### config.mk
export PLATFORM = asap7
export DESIGN_NAME = imm_extend_pipe
export DESIGN_NICKNAME = d
export VERILOG_FILES = /design/src/rtl/imm_extend_pipe.sv
export SDC_FILE = /design/constraint.sdc
export NUM_CORES = 1
export LEC_CHECK = 0
export ABC_AREA = 1
export BUFFER_PORTS_ARGS = -buffer_cell BUFx3_ASAP7_75t_R
export CAP_MARGIN = 20
export CORE_MARGIN = 1.5
export CORE_UTILIZATION = 56
export CORNER = BC
export CTS_CLUSTER_SIZE = 24
export DETAILED_ROUTE_END_ITERATION = 7
export PLACE_DENSITY = 0.88
export SLEW_MARGIN = 15
export SYNTH_ARGS = -nofsm -noshare
export SYNTH_HDL_FRONTEND = slang
export SYNTH_SLANG_ARGS = --single-unit
### constraint.sdc
# times in ps, capacitances in fF
create_clock -name clk -period 280 [get_ports clk]
set_input_delay 0 -clock clk [delete_from_list [all_inputs] [get_ports clk]]
set_output_delay 0 -clock clk [all_outputs]
set_load 5 [all_outputs]
### src/rtl/imm_extend_pipe.sv
// LEGv8 immediate-extraction stage: decode, extend, and buffer through a two-entry skid.
// Define IMM_EXTEND_BRANCH_SHIFT_EN to emit B/CB immediates as byte offsets (<<2).
module imm_extend_pipe #(
  parameter int DATA_WIDTH = 64,
  parameter int CNT_WIDTH  = 16
) (
  input  logic                  clk,
  input  logic                  reset,
  input  logic                  flush,
  input  logic                  in_valid,
  output logic                  in_ready,
  input  logic [31:0]           instr,
  output logic                  out_valid,
  input  logic                  out_ready,
  output logic [DATA_WIDTH-1:0] out_imm,
  output logic [2:0]            out_kind,
  output logic                  out_illegal,
  output logic [CNT_WIDTH-1:0]  illegal_count
);

  if (DATA_WIDTH < 32) begin : g_width_check
    $error("imm_extend_pipe: DATA_WIDTH must be at least 32");
  end

  localparam logic [2:0] KIND_NONE = 3'd0;
  localparam logic [2:0] KIND_R    = 3'd1;
  localparam logic [2:0] KIND_D    = 3'd2;
  localparam logic [2:0] KIND_CB   = 3'd3;
  localparam logic [2:0] KIND_B    = 3'd4;
  localparam logic [2:0] KIND_I    = 3'd5;

  logic [DATA_WIDTH-1:0] dec_imm;
  logic [2:0]            dec_kind;
  logic                  dec_illegal;

  logic                  main_valid, skid_valid;
  logic [DATA_WIDTH-1:0] main_imm, skid_imm;
  logic [2:0]            main_kind, skid_kind;
  logic                  main_illegal, skid_illegal;

  logic accept, issue;

  // First matching format wins; an unmatched opcode yields kind 0, imm 0.
  always_comb begin
    dec_imm     = '0;
    dec_kind    = KIND_NONE;
    dec_illegal = 1'b0;
    if (instr[31:26] == 6'b000101 || instr[31:26] == 6'b100101) begin
      dec_kind = KIND_B;
`ifdef IMM_EXTEND_BRANCH_SHIFT_EN
      dec_imm  = {{(DATA_WIDTH-28){instr[25]}}, instr[25:0], 2'b00};
`else
      dec_imm  = {{(DATA_WIDTH-26){instr[25]}}, instr[25:0]};
`endif
    end else if (instr[31:24] == 8'h54 || instr[31:24] == 8'hB4 || instr[31:24] == 8'hB5) begin
      dec_kind = KIND_CB;
`ifdef IMM_EXTEND_BRANCH_SHIFT_EN
      dec_imm  = {{(DATA_WIDTH-21){instr[23]}}, instr[23:5], 2'b00};
`else
      dec_imm  = {{(DATA_WIDTH-19){instr[23]}}, instr[23:5]};
`endif
    end else if (instr[31:22] == 10'b1001000100 || instr[31:22] == 10'b1101000100) begin
      dec_kind = KIND_I;
      dec_imm  = {{(DATA_WIDTH-12){1'b0}}, instr[21:10]};
    end else if (instr[31:21] == 11'b11111000010 || instr[31:21] == 11'b11111000000) begin
      dec_kind = KIND_D;
      dec_imm  = {{(DATA_WIDTH-9){instr[20]}}, instr[20:12]};
    end else if (instr[31:21] == 11'b11010011011 || instr[31:21] == 11'b11010011010) begin
      dec_kind = KIND_R;
      dec_imm  = {{(DATA_WIDTH-6){1'b0}}, instr[15:10]};
    end else begin
      dec_illegal = 1'b1;
    end
  end

  assign in_ready    = ~skid_valid;
  assign accept      = in_valid & in_ready & ~flush;
  assign issue       = main_valid & out_ready & ~flush;
  assign out_valid   = main_valid;
  assign out_imm     = main_imm;
  assign out_kind    = main_kind;
  assign out_illegal = main_illegal;

  // Skid can only be full when in_ready is low, so it never fills on the same edge it drains.
  always_ff @(posedge clk) begin
    if (reset) begin
      main_valid    <= 1'b0;
      skid_valid    <= 1'b0;
      main_imm      <= '0;
      main_kind     <= KIND_NONE;
      main_illegal  <= 1'b0;
      skid_imm      <= '0;
      skid_kind     <= KIND_NONE;
      skid_illegal  <= 1'b0;
      illegal_count <= '0;
    end else if (flush) begin
      main_valid <= 1'b0;
      skid_valid <= 1'b0;
    end else begin
      if (issue) begin
        if (skid_valid) begin
          main_imm     <= skid_imm;
          main_kind    <= skid_kind;
          main_illegal <= skid_illegal;
          skid_valid   <= 1'b0;
        end else if (accept) begin
          main_imm     <= dec_imm;
          main_kind    <= dec_kind;
          main_illegal <= dec_illegal;
        end else begin
          main_valid <= 1'b0;
        end
      end else if (accept) begin
        if (!main_valid) begin
          main_valid   <= 1'b1;
          main_imm     <= dec_imm;
          main_kind    <= dec_kind;
          main_illegal <= dec_illegal;
        end else begin
          skid_valid   <= 1'b1;
          skid_imm     <= dec_imm;
          skid_kind    <= dec_kind;
          skid_illegal <= dec_illegal;
        end
      end
      if (accept && dec_illegal && illegal_count != {CNT_WIDTH{1'b1}}) begin
        illegal_count <= illegal_count + CNT_WIDTH'(1);
      end
    end
  end

endmodule

After elaboration in Yosys (flattened, before gate mapping). Cells that the tools add are included.

Multipliers: 0. $lt $le $gt $ge: 0. Divide/modulo/power cells: 0. $add $sub $neg: 1. Muxes and demuxes: 34. Shifts and indexed selects: 0. Reductions and logical operators: 17. Bitwise gates (word level): 7. Equal/unequal tests: 15.

Operator list (number): $mux W64 (9); $eq A11 B11 Y1 const B (4); $mux W3 (8); $eq A10 B10 Y1 const B (2); $add A16 B1 Y16 const B (1); $eq A8 B8 Y1 const B (2); $ne A16 B16 Y1 const B (1); $mux W1 (15); $eq A8 B7 Y1 const B (1); $reduce_and A4 Y1 (2); $eq A6 B3 Y1 const B (1); $eq A6 B6 Y1 const B (1); $logic_or A1 B1 Y1 (6); $mux W6 (1); $and A1 B1 Y1 (4); $ne A2 B2 Y1 const B (2); $reduce_and A2 Y1 (2); $reduce_bool A2 Y1 (2); $not A1 Y1 (3); $reduce_and A3 Y1 (1); $reduce_or A3 Y1 (1); $logic_and A1 B1 Y1 (2); $mux W2 (1); $ne A2 B1 Y1 const B (1); $reduce_or A2 Y1 (1).

Bits in latches: 0. RAM bits: 0. Output and inout port bits: 86. Bits in registers: 154. Memories: 0. Bits in read-only memories: 0. Logic and storage cells: 83.

Depth between registers and ports, before layout. Gate-level depths: netlist (run 1).

Word-level depth: 10. Mapped depth: 12. Mapped depth without buffers: 11.

Worst setup path before layout (run 1). OpenSTA, ideal clock, no wires.

Path type: flip-flop to flip-flop. From: reg illegal_count[1]. To: reg illegal_count[0]. Data arrival time: 208.8 ps. Buffers on the path: 1. Slack: 59.6 ps. Data required time: 268.4 ps. Cell stages (with the launch flop): 9. Path through: DFFHQNx1 NOR3x1 NAND3x2 NOR3x2 NAND2x2 NOR2x2 BUFx2 OAI21x1 AOI21x1.

Longest elaborated chain between the ends: 3.

Ends and longest elaborated chain: from (decl) (line 18) `output logic [CNT_WIDTH-1:0] illegal_count`; from (signal assigned) (line 127) `illegal_count <= illegal_count + CNT_WIDTH'(1);`; $ne A16 B16 Y1 (line 126) `if (accept && dec_illegal && illegal_count != {CNT_WIDTH{1'b1}}) begin`; $logic_and A1 B1 Y1 (line 126); $reduce_and A2 Y1 (no line).

Every way passes these cells. A chain may end at the register's enable or synchronous reset.

Worst setup path after layout (run 1).
From: reg illegal_count[0]. To: reg illegal_count[5].

Longest elaborated chain between the ends: 3. Elaborated cells between the ends (all ways): 4. Those cells by class: add/sub (1); eq/ne (1); reduce/logical (2).

Ends and longest elaborated chain: parallel branches: the longest is 3 deep, another holds $add A16 B1 Y16.

Parallel ways; which one is timed is not known.

==> results.md, run 1 <==
- Count of final hold-check violations: 0
- Compound-Gate Fraction of Synth Area: 35.2%
- Power per cell area: 11,000 nW/um^2
- Floorplan row count: 42
- Insertion delay to the later sink of the worst-skew pair: 48 ps
- Clk buf depth: 2
- Final HPWL from detailed placement: 1.22 mm
- Internal power consumption: 0.721 mW
- Reg2Reg Capture Point: illegal_count[5]$_SDFFE_PP0P_
- Post-synthesis cell type count: 31
- Critical path's largest stage delay: 55 ps
- Clock-pin slew of the registers on the worst-case setup and hold paths: 18 ps
- Status: completed
- Largest net degree at the start of global routing: 58
- Switch Pwr: 0.289 mW
- Dominant combinational cell family by area after synthesis: compound AO/OA/AOI/OAI gates
- Final setup fails: 0
- Comb power frac: 22.6%
- Post-synthesis sequential area ratio: 30.5%
- Top cell types by occurrence after synthesis: INVx1_ASAP7_75t_R (85), DFFHQNx1_ASAP7_75t_R (78), AOI21x1_ASAP7_75t_R (70), BUFx2_ASAP7_75t_R (69), AO21x1_ASAP7_75t_R (65)
- Number of cells produced by synthesis: 632
- Number of violations of the max-capacitance limit: 0
- Worst Reg2Reg Path Length in Cells: 8
- Total nets after synthesis: 669
- Clk sinks: 78
- Startpoint of the worst setup timing path: illegal_count[0]$_SDFFE_PP0P_
- Fillers: 608
- Clock skew: 3.25 ps
- Most used flip-flop cell after synthesis: DFFHQNx1_ASAP7_75t_R
- Remaining design rule violation count: 0
- Endpoint required time on the critical path: 316 ps
- Slew of the pin with the lowest slew margin: 183 ps
- Detailed Routing Iterations Pass 1: 4
- Unrepaired setup endpoints after global routing: no
- Worst-path maximum fanout: 15
- Pins over their slew limit: 0
- Ratio of cells with drive above 1 in the final layout: 40.3%
- Sum of overflow across all layers after global routing: 0
- Area share of the largest cell type after synthesis: 30.5%
- Weighted congestion reported at the end of routability-driven placement: 0.588
- Class of the most critical hold timing path: in2reg
- H-tree depth: 3
- Final layout net count: 836
- Per-instance average area after synthesis: 0.118 sq um
- Achievable Freq: 4.41 GHz
- Via count of the first global-routing pass: 5,940
- Routed wire per std cell: 2.03 um
- Slowest CP cell: DFFHQNx1_ASAP7_75t_R
- Sw Share: 28.6%
- Num ports: 123
- Total standard cell area after synthesis: 74.5 sq um
- Worst slew slack as a fraction of its limit: 42.7%
- Number of logic stages on the critical path including buffering: 8
- Final Cycle Share: 81.0%
- Cell repeated most along the worst path: NOR2x2_ASAP7_75t_R
- Critical path buffer and inverter count: 0
- Simple-gate area share of the yosys netlist: 18.5%
- Layout overhead on the synthesized area: 23.7%
- Cells traversed along the worst timing path: NOR3x1 > NAND3x2 > NOR3x2 > NAND2x2 > NOR2x2 > NOR2x2 > NAND2x1 > AOI21x1
- Worst path setup slack after routing: 53.1 ps
- Pre-CTS setup slack: 53.2 ps
- Total number of vias: 6,098
- CP Class: reg2reg
- Clock tree root buffer cell: BUFx4_ASAP7_75t_R
- Chip Width: 14.5 um
- Post-layout instance count excluding filler cells: 888
- Final critical delay including setup and external delays: 227 ps
- CTS tree: built
- Gate family responsible for the most delay along the worst path: simple AND/OR/NAND/NOR gates
- Dominant cell by count in the synthesized netlist: INVx1_ASAP7_75t_R
- Proportion of power drawn by the clock network: 33.5%
- Worst reg2reg setup slack: 53 ps
- Critical Path Sink: illegal_count[5]$_SDFFE_PP0P_
- Register bit count reported by yosys: 78
- Global routing usage summed across all routing layers: 10.5%
- Overall die area: 211 sq um
- Post-synthesis share of cell area spent on full adders, half adders and majority gates: 0%
- Setup TNS: 0 ps
- Sequential cell fraction of total power: 44.0%
- Iter 0 DRT Violations: 147
- Largest area contributor in the netlist: DFFHQNx1_ASAP7_75t_R
- Global-route wire length before repair: 2.91 mm
- Nature of the critical path endpoint: register
- CTS buffer count: 9
- Count of antenna diodes in the layout: 0
- Leakage power of the design: 61.2 nW
- Starting density of the core: 57.1%
- Type of element launching the critical path: register
- Beginning of the worst register-to-register path: illegal_count[0]$_SDFFE_PP0P_
- Routed via count divided by cell count: 6.87
- Count of synthesis-stage warnings from yosys: 1
- Antenna viol nets, final: 0
- Async set-reset flop share out of synthesis: 0%
- Cell count after placement: 772
- XOR/XNOR Fraction of Synth Area: 2.58%
- VDD IR max: 4250 uV
- Std-Cell Core Area: 130 sq um
- Arrival @ worst endpoint: 263 ps
- Floorplan die height: 14.5 um
- Final Routed Wirelength: 1.80 mm
- Main area contributors after synthesis: DFFHQNx1_ASAP7_75t_R (31%), AOI21x1_ASAP7_75t_R (11%), AO21x1_ASAP7_75t_R (7.6%), OAI21x1_ASAP7_75t_R (7.2%), BUFx2_ASAP7_75t_R (6.8%)
- Count of input and output buffers: 122
repair_timing:
action / CTS / global route
endpoints found under the hold margin: 55 / 0
gates resized for setup: 0 / 0
hold buffers: 100 / 0
setup buffers: 0 / 0
state kept, by name, indices dropped and copies added (netlist names):
name and cells:
out_imm 26, skid_imm 26, illegal_count 16, out_kind 3, skid_kind 3, out_illegal 1, out_valid 1, skid_illegal 1
skid_valid 1
placed cells by master (no fill, tap or decap), types with 2 or more instances in the layout:
cell,netlist,final
AND2x2_ASAP7_75t_R,5,5
AND3x1_ASAP7_75t_R,10,10
AO21x1_ASAP7_75t_R,65,65
AO32x1_ASAP7_75t_R,10,10
AOI21x1_ASAP7_75t_R,70,70
AOI221x1_ASAP7_75t_R,2,2
AOI22x1_ASAP7_75t_R,3,3
BUFx12_ASAP7_75t_R,0,2
BUFx2_ASAP7_75t_R,69,103
BUFx3_ASAP7_75t_R,2,130
BUFx4_ASAP7_75t_R,1,9
DFFHQNx1_ASAP7_75t_R,78,78
INVx1_ASAP7_75t_R,85,84
INVx2_ASAP7_75t_R,5,6
NAND2x1_ASAP7_75t_R,47,47
NAND2x2_ASAP7_75t_R,4,4
NAND3x1_ASAP7_75t_R,2,2
NAND3x2_ASAP7_75t_R,3,3
NOR2x1_ASAP7_75t_R,50,50
NOR2x2_ASAP7_75t_R,7,7
NOR3x1_ASAP7_75t_R,4,4
OA211x2_ASAP7_75t_R,3,3
OA21x2_ASAP7_75t_R,35,35
OAI21x1_ASAP7_75t_R,46,46
OAI22x1_ASAP7_75t_R,6,6
XOR2x2_ASAP7_75t_R,12,12
kinds of logic (layout without fill, tap and decap cells):
kind of cell / count (synthesis) / after routing
xor gates and xnor gates: 12 / 12
buffers and inverters: 166 / 338
and+or+nand+nor: 135 / 135
DFF: 78 / 78
AOI/OAI and AO/OA: 241 / 241
worst register-to-register path, stage delays in order, from the launching register on:
cell and delay [ps]:
DFFHQNx1_ASAP7_75t_R 55, NOR3x1_ASAP7_75t_R 30, NAND3x2_ASAP7_75t_R 27, NOR3x2_ASAP7_75t_R 20, NAND2x2_ASAP7_75t_R 15, NOR2x2_ASAP7_75t_R 11
NOR2x2_ASAP7_75t_R 30, NAND2x1_ASAP7_75t_R 16, AOI21x1_ASAP7_75t_R 10
through the flow:
| step | total power [mW] | utilization (%) | cell area [sq um] | hold slack (ps) |
|---|---|---|---|---|
| global placement | 0.662 | 63.4 | 82.7 | 18.8 |
| floorplan | 0.610 | - | 74.5 | 3.69 |
| finish | 1.01 | 70.6 | 92.1 | 2.73 |
| global route | 1.03 | 70.6 | 92.1 | 0.748 |
| detailed placement | 0.665 | 63.4 | 82.7 | 19.2 |
| CTS | 1.01 | 70.6 | 92.1 | 0.630 |
worst min path at each step:
stage	startpoint	endpoint	cells after the start
floorplan	instr[20]	skid_imm[15]$_SDFFE_PP0P_	2
global placement	instr[20]	skid_imm[15]$_SDFFE_PP0P_	3
detailed placement	instr[20]	skid_imm[15]$_SDFFE_PP0P_	3
CTS	instr[29]	skid_imm[18]$_SDFFE_PP0P_	5
global route	instr[29]	skid_imm[18]$_SDFFE_PP0P_	5
finish	instr[29]	skid_imm[18]$_SDFFE_PP0P_	5
layer usage:
layer  wire length [um]  global-route usage [%]  up-vias
M7                    0                       0        -
M6                    0                       0        0
M5                   90                    4.11        0
M4                  206                    3.23       87
M3                  900                    22.1      469
M2                  605                    21.5     3176
M1                    -                       -     2366
cell type report:
type | instances | area [sq um] | share of cell area (%)
multi-input combinational | 388 | 41.9 | 45.5
clock buffer | 15 | 2.04 | 2.22
tap | 84 | 2.45 | 2.66
clock inverter | 1 | 0.0729 | 0.0792
timing repair buffer | 231 | 18.8 | 20.4
sequential | 78 | 22.7 | 24.7
inverter | 91 | 4.11 | 4.46
power by group through the flow:
stage,clock [mW],combinational [mW],sequential (mW)
CTS,0.338,0.227,0.444
global route,0.350,0.237,0.445
floorplan,0,0.152,0.458
finish,0.338,0.228,0.444
detailed placement,0,0.205,0.460
global placement,0,0.203,0.459
Note: power is estimated with default switching activity, not from simulation.
==> inputs of run 2 (changes only) <==
==> constraint.sdc (replaced) <==
# times in ps, capacitances in fF
create_clock -name clk -period 210 [get_ports clk]
set_input_delay 0 -clock clk [delete_from_list [all_inputs] [get_ports clk]]
set_output_delay 0 -clock clk [all_outputs]
set_load 5 [all_outputs]
==> results.md, run 2 (same netlist as run 1, synthesis figures left out) <==
- Commonest cells after routing, fill and taps aside: BUFx3_ASAP7_75t_R (143), BUFx2_ASAP7_75t_R (99), INVx1_ASAP7_75t_R (82) (was BUFx3_ASAP7_75t_R (130), BUFx2_ASAP7_75t_R (103), INVx1_ASAP7_75t_R (84))
- Final layout net count: 851 (was 836)
- Floorplan die height: 14.5 um (unchanged)
- Routed via count divided by cell count: 6.72 (was 6.87)
- Worst-path maximum fanout: 15 (unchanged)
- Worst path setup slack after routing: 7.57 ps (was 53.1 ps)
- Status: completed (unchanged)
- Insertion delay to the later sink of the worst-skew pair: 48 ps (about the same)
- Class of the most critical hold timing path: in2reg (unchanged)
- Sequential cell area in the final layout: 22.7 sq um (unchanged)
- Post-layout total power: 1.31 mW (was 1.01 mW)
- Cell area after placement: 84.1 sq um (was 82.7 sq um)
- Nature of the critical path endpoint: register (unchanged)
- Weighted congestion reported at the end of routability-driven placement: 0.577 (was 0.588)
- Final critical delay including setup and external delays: 202 ps (was 227 ps)
- Clk sinks: 78 (unchanged)
- Most frequent standard cell in the layout excluding fill and tap cells: BUFx3_ASAP7_75t_R (unchanged)
- Detailed Routing Iterations Pass 1: 4 (unchanged)
- Number of violations of the max-capacitance limit: 0 (unchanged)
- Clock-pin slew of the registers on the worst-case setup and hold paths: 17 ps (was 18 ps)
- Power per cell area: 14,000 nW/um^2 (was 11,000 nW/um^2)
- Sum of overflow across all layers after global routing: 0 (unchanged)
- CTS tree: built (unchanged)
- Total number of vias: 6,066 (was 6,098)
- Pins over their slew limit: 0 (unchanged)
- Minimum hold slack: 2.05 ps (was 2.73 ps)
- Floorplan row count: 42 (unchanged)
- Clock skew: 2.77 ps (was 3.25 ps)
- Clock tree root buffer cell: BUFx4_ASAP7_75t_R (unchanged)
- Routed wl M3: 912 um (was 900 um)
- Std-Cell Core Area: 130 sq um (unchanged)
- Ratio of cells with drive above 1 in the final layout: 41.6% (was 40.3%)
- Via count of the first global-routing pass: 5,865 (was 5,940)
- Antenna viol nets, final: 0 (unchanged)
- Clk buf depth: 2 (unchanged)
- Count of antenna diodes in the layout: 0 (unchanged)
- Global routing usage summed across all routing layers: 10.2% (was 10.5%)
- Chip Width: 14.5 um (unchanged)
- CP Class: reg2reg (unchanged)
- Final HPWL from detailed placement: 1.23 mm (was 1.22 mm)
- Routed length on M2: 594 um (was 605 um)
- Endpoint required time on the critical path: 255 ps (was 316 ps)
- Count of input and output buffers: 122 (unchanged)
- Post-layout instance count excluding filler cells: 903 (was 888)
- VDD IR max: 5030 uV (was 4250 uV)
- Slew of the pin with the lowest slew margin: 95.3 ps (was 183 ps)
- Routed wire per std cell: 1.96 um (was 2.03 um)
- CTS buffer count: 9 (unchanged)
- Routed length on M4: 210 um (was 206 um)
- H-tree depth: 3 (unchanged)
- Worst slew slack as a fraction of its limit: 70.2% (was 42.7%)
- Achievable Freq: 4.94 GHz (was 4.41 GHz)
- Count of final hold-check violations: 0 (unchanged)
- Arrival @ worst endpoint: 247 ps (was 263 ps)
- Num ports: 123 (unchanged)
- Largest net degree at the start of global routing: 58 (unchanged)
- Cell count after placement: 786 (was 772)
- Fillers: 595 (was 608)
- Starting density of the core: 57.1% (unchanged)
- Combined area of the multi-input logic cells: 41.9 sq um (unchanged)
- Final Cycle Share: 96.4% (was 81.0%)
- Type of element launching the critical path: register (unchanged)
- Final Routed Wirelength: 1.77 mm (was 1.80 mm)
- Final Instance Area: 93.4 sq um (was 92.1 sq um)
- Iter 0 DRT Violations: 159 (was 147)
- Leakage power of the design: 63.0 nW (was 61.2 nW)
- Share of the core filled with cells in the final layout: 71.6% (was 70.6%)
- Unrepaired setup endpoints after global routing: no (unchanged)
- Overall die area: 211 sq um (unchanged)
- Global-route wire length before repair: 2.82 mm (was 2.91 mm)
- Setup TNS: 0 ps (unchanged)
- Pre-CTS setup slack: 6.82 ps (was 53.2 ps)
- Final setup fails: 0 (unchanged)
- Remaining design rule violation count: 0 (unchanged)
- Layout overhead on the synthesized area: 25.5% (was 23.7%)
-- run 2: changes by cell type in the layout (fill, tap and decap cells not counted) --
cell / previous run / this run
BUFx3_ASAP7_75t_R: 130 / 143
BUFx2_ASAP7_75t_R: 103 / 99
BUFx4f_ASAP7_75t_R: 0 / 4
BUFx6f_ASAP7_75t_R: 1 / 4
INVx1_ASAP7_75t_R: 84 / 82
INVx2_ASAP7_75t_R: 6 / 8
BUFx24_ASAP7_75t_R: 1 / 0
-- run 2: path summary, 6_finish.rpt --
kind / from / slack, ps / cells past startpoint / end
min: instr[23] / 2 / 6 / skid_imm[23]$_SDFFE_PP0P_
max: illegal_count[2]$_SDFFE_PP0P_ / 8 / 8 / illegal_count[8]$_SDFFE_PP0P_
max reg2reg: illegal_count[2]$_SDFFE_PP0P_ / 8 / 8 / illegal_count[8]$_SDFFE_PP0P_
min reg2reg: skid_kind[2]$_SDFFE_PP0P_ / 42 / 1 / skid_kind[2]$_SDFFE_PP0P_
-- run 2: layout make-up --
type,count,area share (%)
clock buffer,15,1.98
clock inverter,1,0.0780
inverter,91,4.43
multi-input combinational,388,44.8
sequential,78,24.3
tap,84,2.62
timing repair buffer,246,21.7
-- run 2: routing by layer --
layer  global-route usage, %  part of all wire (%)
M2                      21.4                    34
M3                      22.0                    52
M4                      3.33                    12
M5                      2.29                   2.8
M6                         0                     0
M7                         0                     0
-- run 2: repair_timing --
item,in CTS,in global routing
hold endpoints to repair,70,0
hold buffers,99,0
setup endpoints to repair,0,18
resized for setup,0,1
setup buffers,0,2
-- run 2: report_power, final --
part,leakage (nW),internal [mW],switching [mW],total (mW)
Sequential,12.8,0.581,0.0108,0.592
Combinational,48.7,0.132,0.174,0.306
Clock,1.54,0.214,0.199,0.414
Total,63.0,0.927,0.384,1.31
-- run 2: worst max-delay path, cell delays in order, from the launching register on --
cell and delay (ps):
DFFHQNx1_ASAP7_75t_R 43, NOR3x1_ASAP7_75t_R 26, NAND3x2_ASAP7_75t_R 21, NOR3x2_ASAP7_75t_R 18, NAND2x2_ASAP7_75t_R 15, NOR2x2_ASAP7_75t_R 11, BUFx3_ASAP7_75t_R 28, OAI21x1_ASAP7_75t_R 18
AOI21x1_ASAP7_75t_R 10
==> inputs of run 3 (changes only) <==
--- a/config.mk
+++ b/config.mk
@@ -9,11 +9,12 @@
 export BUFFER_PORTS_ARGS = -buffer_cell BUFx3_ASAP7_75t_R
 export CAP_MARGIN = 20
 export CORE_MARGIN = 1.5
-export CORE_UTILIZATION = 56
+export CORE_UTILIZATION = 51
 export CORNER = BC
 export CTS_CLUSTER_SIZE = 24
 export DETAILED_ROUTE_END_ITERATION = 7
-export PLACE_DENSITY = 0.88
+export PLACE_DENSITY = 0.85
+export REMOVE_ABC_BUFFERS = 1
 export SLEW_MARGIN = 15
 export SYNTH_ARGS = -nofsm -noshare
 export SYNTH_HDL_FRONTEND = slang
==> constraint.sdc (replaced) <==
# times in ps, capacitances in fF
create_clock -name clk -period 170 [get_ports clk]
set_input_delay 0 -clock clk [delete_from_list [all_inputs] [get_ports clk]]
set_output_delay 0 -clock clk [all_outputs]
set_load 5 [all_outputs]
==> results.md, run 3 (same netlist as run 1, synthesis figures left out) <==
- Status: finished, violations left (was completed)
- Failing checks: setup timing
- Comb power frac: 23.5% (was 23.3%)
- Floorplan row count: 44 (was 42)
- Unrepaired setup endpoints after global routing: yes (was no)
- Number of violations of the max-capacitance limit: 0 (unchanged)
- Commonest cells after routing, fill and taps aside: BUFx3_ASAP7_75t_R (173), BUFx2_ASAP7_75t_R (88), INVx1_ASAP7_75t_R (81) (was BUFx3_ASAP7_75t_R (143), BUFx2_ASAP7_75t_R (99), INVx1_ASAP7_75t_R (82))
- Type of element launching the critical path: register (unchanged)
- H-tree depth: 3 (unchanged)
- Gate family responsible for the most delay along the worst path: simple AND/OR/NAND/NOR gates (unchanged)
- Clock skew: 2.73 ps (was 2.77 ps)
- Endpoint required time on the critical path: 205 ps (was 255 ps)
- Worst path setup slack after routing: -13.3 ps (was 7.57 ps)
- Final critical delay including setup and external delays: 183 ps (was 202 ps)
- Largest net degree at the start of global routing: 40 (was 58)
- Pins over their slew limit: 0 (unchanged)
- Final layout net count: 888 (was 851)
- Slew of the pin with the lowest slew margin: 78.5 ps (was 95.3 ps)
- CTS buffer count: 9 (unchanged)
- Final HPWL from detailed placement: 1.33 mm (was 1.23 mm)
- VDD IR max: 5470 uV (was 5030 uV)
- Arrival @ worst endpoint: 218 ps (was 247 ps)
- Routed via count divided by cell count: 6.74 (was 6.72)
- CP Class: reg2reg (unchanged)
- Routed wire per std cell: 2.04 um (was 1.96 um)
- Sw Share: 28.6% (was 29.3%)
- Critical path buffer and inverter count: 1 (unchanged)
- Class of the most critical hold timing path: in2reg (unchanged)
- Remaining design rule violation count: 0 (unchanged)
- Internal power consumption: 1.20 mW (was 0.927 mW)
- Cells traversed along the worst timing path: NOR3x1 > NAND3x2 > NOR3x2 > BUFx3 > NAND2x1 > XOR2x2 > NAND2x1 > AOI21x1 (was NOR3x1 > NAND3x2 > NOR3x2 > NAND2x2 > NOR2x2 > BUFx3 > OAI21x1 > AOI21x1)
- Pre-CTS setup slack: -9.01 ps (was 6.82 ps)
- Via count of the first global-routing pass: 6,212 (was 5,865)
- Leakage power of the design: 71.2 nW (was 63.0 nW)
- Starting density of the core: 52.0% (was 57.1%)
- Worst slew slack as a fraction of its limit: 75.5% (was 70.2%)
- Count of final hold-check violations: 0 (unchanged)
- Layout overhead on the synthesized area: 32.6% (was 25.5%)
- Critical path's largest stage delay: 43 ps (about the same)
- Final Cycle Share: 108% (was 96.4%)
- Cell area after placement: 88.8 sq um (was 84.1 sq um)
- Final Routed Wirelength: 1.93 mm (was 1.77 mm)
- Insertion delay to the later sink of the worst-skew pair: 48 ps (about the same)
- CTS tree: built (unchanged)
- Antenna viol nets, final: 0 (unchanged)
- Proportion of power drawn by the clock network: 33.0% (was 31.5%)
- Overall die area: 227 sq um (was 211 sq um)
- Final setup fails: 38 (was 0)
- Cell count after placement: 833 (was 786)
- Detailed Routing Iterations Pass 1: 4 (unchanged)
- Switch Pwr: 0.481 mW (was 0.384 mW)
- Count of antenna diodes in the layout: 0 (unchanged)
- Clock-pin slew of the registers on the worst-case setup and hold paths: 18 ps (was 17 ps)
- Clk sinks: 78 (unchanged)
- Num ports: 123 (unchanged)
- Achievable Freq: 5.46 GHz (was 4.94 GHz)
- Cell repeated most along the worst path: NAND2x1_ASAP7_75t_R
- Clk buf depth: 2 (unchanged)
- Sequential cell fraction of total power: 43.5% (was 45.1%)
- Sum of overflow across all layers after global routing: 0 (unchanged)
- Clock tree root buffer cell: BUFx4_ASAP7_75t_R (unchanged)
- Chip Width: 15.1 um (was 14.5 um)
- Slowest CP cell: DFFHQNx1_ASAP7_75t_R (unchanged)
- Floorplan die height: 15.1 um (was 14.5 um)
- Most frequent standard cell in the layout excluding fill and tap cells: BUFx3_ASAP7_75t_R (unchanged)
- Ratio of cells with drive above 1 in the final layout: 44.8% (was 41.6%)
- Count of input and output buffers: 122 (unchanged)
- Worst-path maximum fanout: 3 (was 15)
- Iter 0 DRT Violations: 102 (was 159)
- Global-route wire length before repair: 3.03 mm (was 2.82 mm)
- Nature of the critical path endpoint: register (unchanged)
- Global routing usage summed across all routing layers: 10.2% (about the same)
- Post-layout instance count excluding filler cells: 943 (was 903)
- Final Instance Area: 98.7 sq um (was 93.4 sq um)
- Total number of vias: 6,358 (was 6,066)
- Power per cell area: 17,000 nW/um^2 (was 14,000 nW/um^2)
- Weighted congestion reported at the end of routability-driven placement: 0.552 (was 0.577)
- Std-Cell Core Area: 143 sq um (was 130 sq um)
## run 3: changes by cell type in the layout (fill, tap and decap cells not counted), moves of 3 or more
cell and delta:
BUFx4f_ASAP7_75t_R -3, BUFx3_ASAP7_75t_R +30, NAND2x2_ASAP7_75t_R +3, BUFx2_ASAP7_75t_R -11, BUFx6f_ASAP7_75t_R +14, NAND2x1_ASAP7_75t_R -3
## run 3: layout make-up
type	count	area [sq um]
repair buffers	283	25.0
fillers	637	44.3
inverters	91	4.18
clock buffers	14	2.01
clock inverters	1	0.0729
flip-flops and latches	78	22.7
well taps	88	2.57
multi-input cells	388	42.1
## run 3: worst min-delay path: stages
cell,delay [ps]
BUFx2_ASAP7_75t_R,11
BUFx3_ASAP7_75t_R,13
INVx1_ASAP7_75t_R,8
NOR2x1_ASAP7_75t_R,13
NOR2x1_ASAP7_75t_R,10
AOI21x1_ASAP7_75t_R,7
## run 3: power by group through the flow
stage / clock network (mW) / logic [mW] / registers (mW)
2_1_floorplan: 0 / 0.202 / 0.755
3_3_place_gp: 0 / 0.349 / 0.756
3_5_place_dp: 0 / 0.353 / 0.756
4_1_cts: 0.553 / 0.387 / 0.731
5_1_grt: 0.573 / 0.407 / 0.731
6_report: 0.554 / 0.394 / 0.731
## run 3: path summary, 6_finish.rpt
kind / slack [ps] / cells past startpoint / start / endpoint
setup / recovery: -13 / 8 / illegal_count[0]$_SDFFE_PP0P_ / illegal_count[14]$_SDFFE_PP0P_
hold / removal: 1 / 6 / instr[23] / skid_imm[23]$_SDFFE_PP0P_
hold reg to reg: 43 / 1 / skid_kind[2]$_SDFFE_PP0P_ / skid_kind[2]$_SDFFE_PP0P_
setup reg to reg: -13 / 8 / illegal_count[0]$_SDFFE_PP0P_ / illegal_count[14]$_SDFFE_PP0P_
## run 3: what timing repair did
action,4_1_cts,5_1_grt
endpoints found under the hold margin,69,15
cloned,1,3
setup buffers,2,3
hold buffers,84,3
pin swaps,2,35
setup endpoints to repair,38,74
resized for setup,5,17
## run 3: metal layers
layer / routed length [um] / part of all wire, % / up-vias / GRT usage [%]
M1: - / - / 2469 / -
M2: 600 / 31 / 3294 / 19.4
M3: 1020 / 53 / 487 / 23.0
M4: 215 / 11 / 106 / 3.59
M5: 89 / 4.6 / 2 / 2.89
M6: 0 / 0 / 0 / 0
M7: 0 / 0 / - / 0
## run 3: stage by stage
| stage | power [mW] | setup TNS (ps) | hold slack [ps] | utilization (%) |
|---|---|---|---|---|
| 3_5_place_dp | 1.11 | -187 | 18.9 | 62.1 |
| 3_3_place_gp | 1.11 | -111 | 18.4 | 62.1 |
| 4_1_cts | 1.67 | -146 | -26.8 | 68.1 |
| 5_1_grt | 1.71 | -509 | 1.47 | 69.0 |
| 6_report | 1.68 | -210 | 1.37 | 69.0 |
| 2_1_floorplan | 0.957 | -25589 | -5.27 | - |
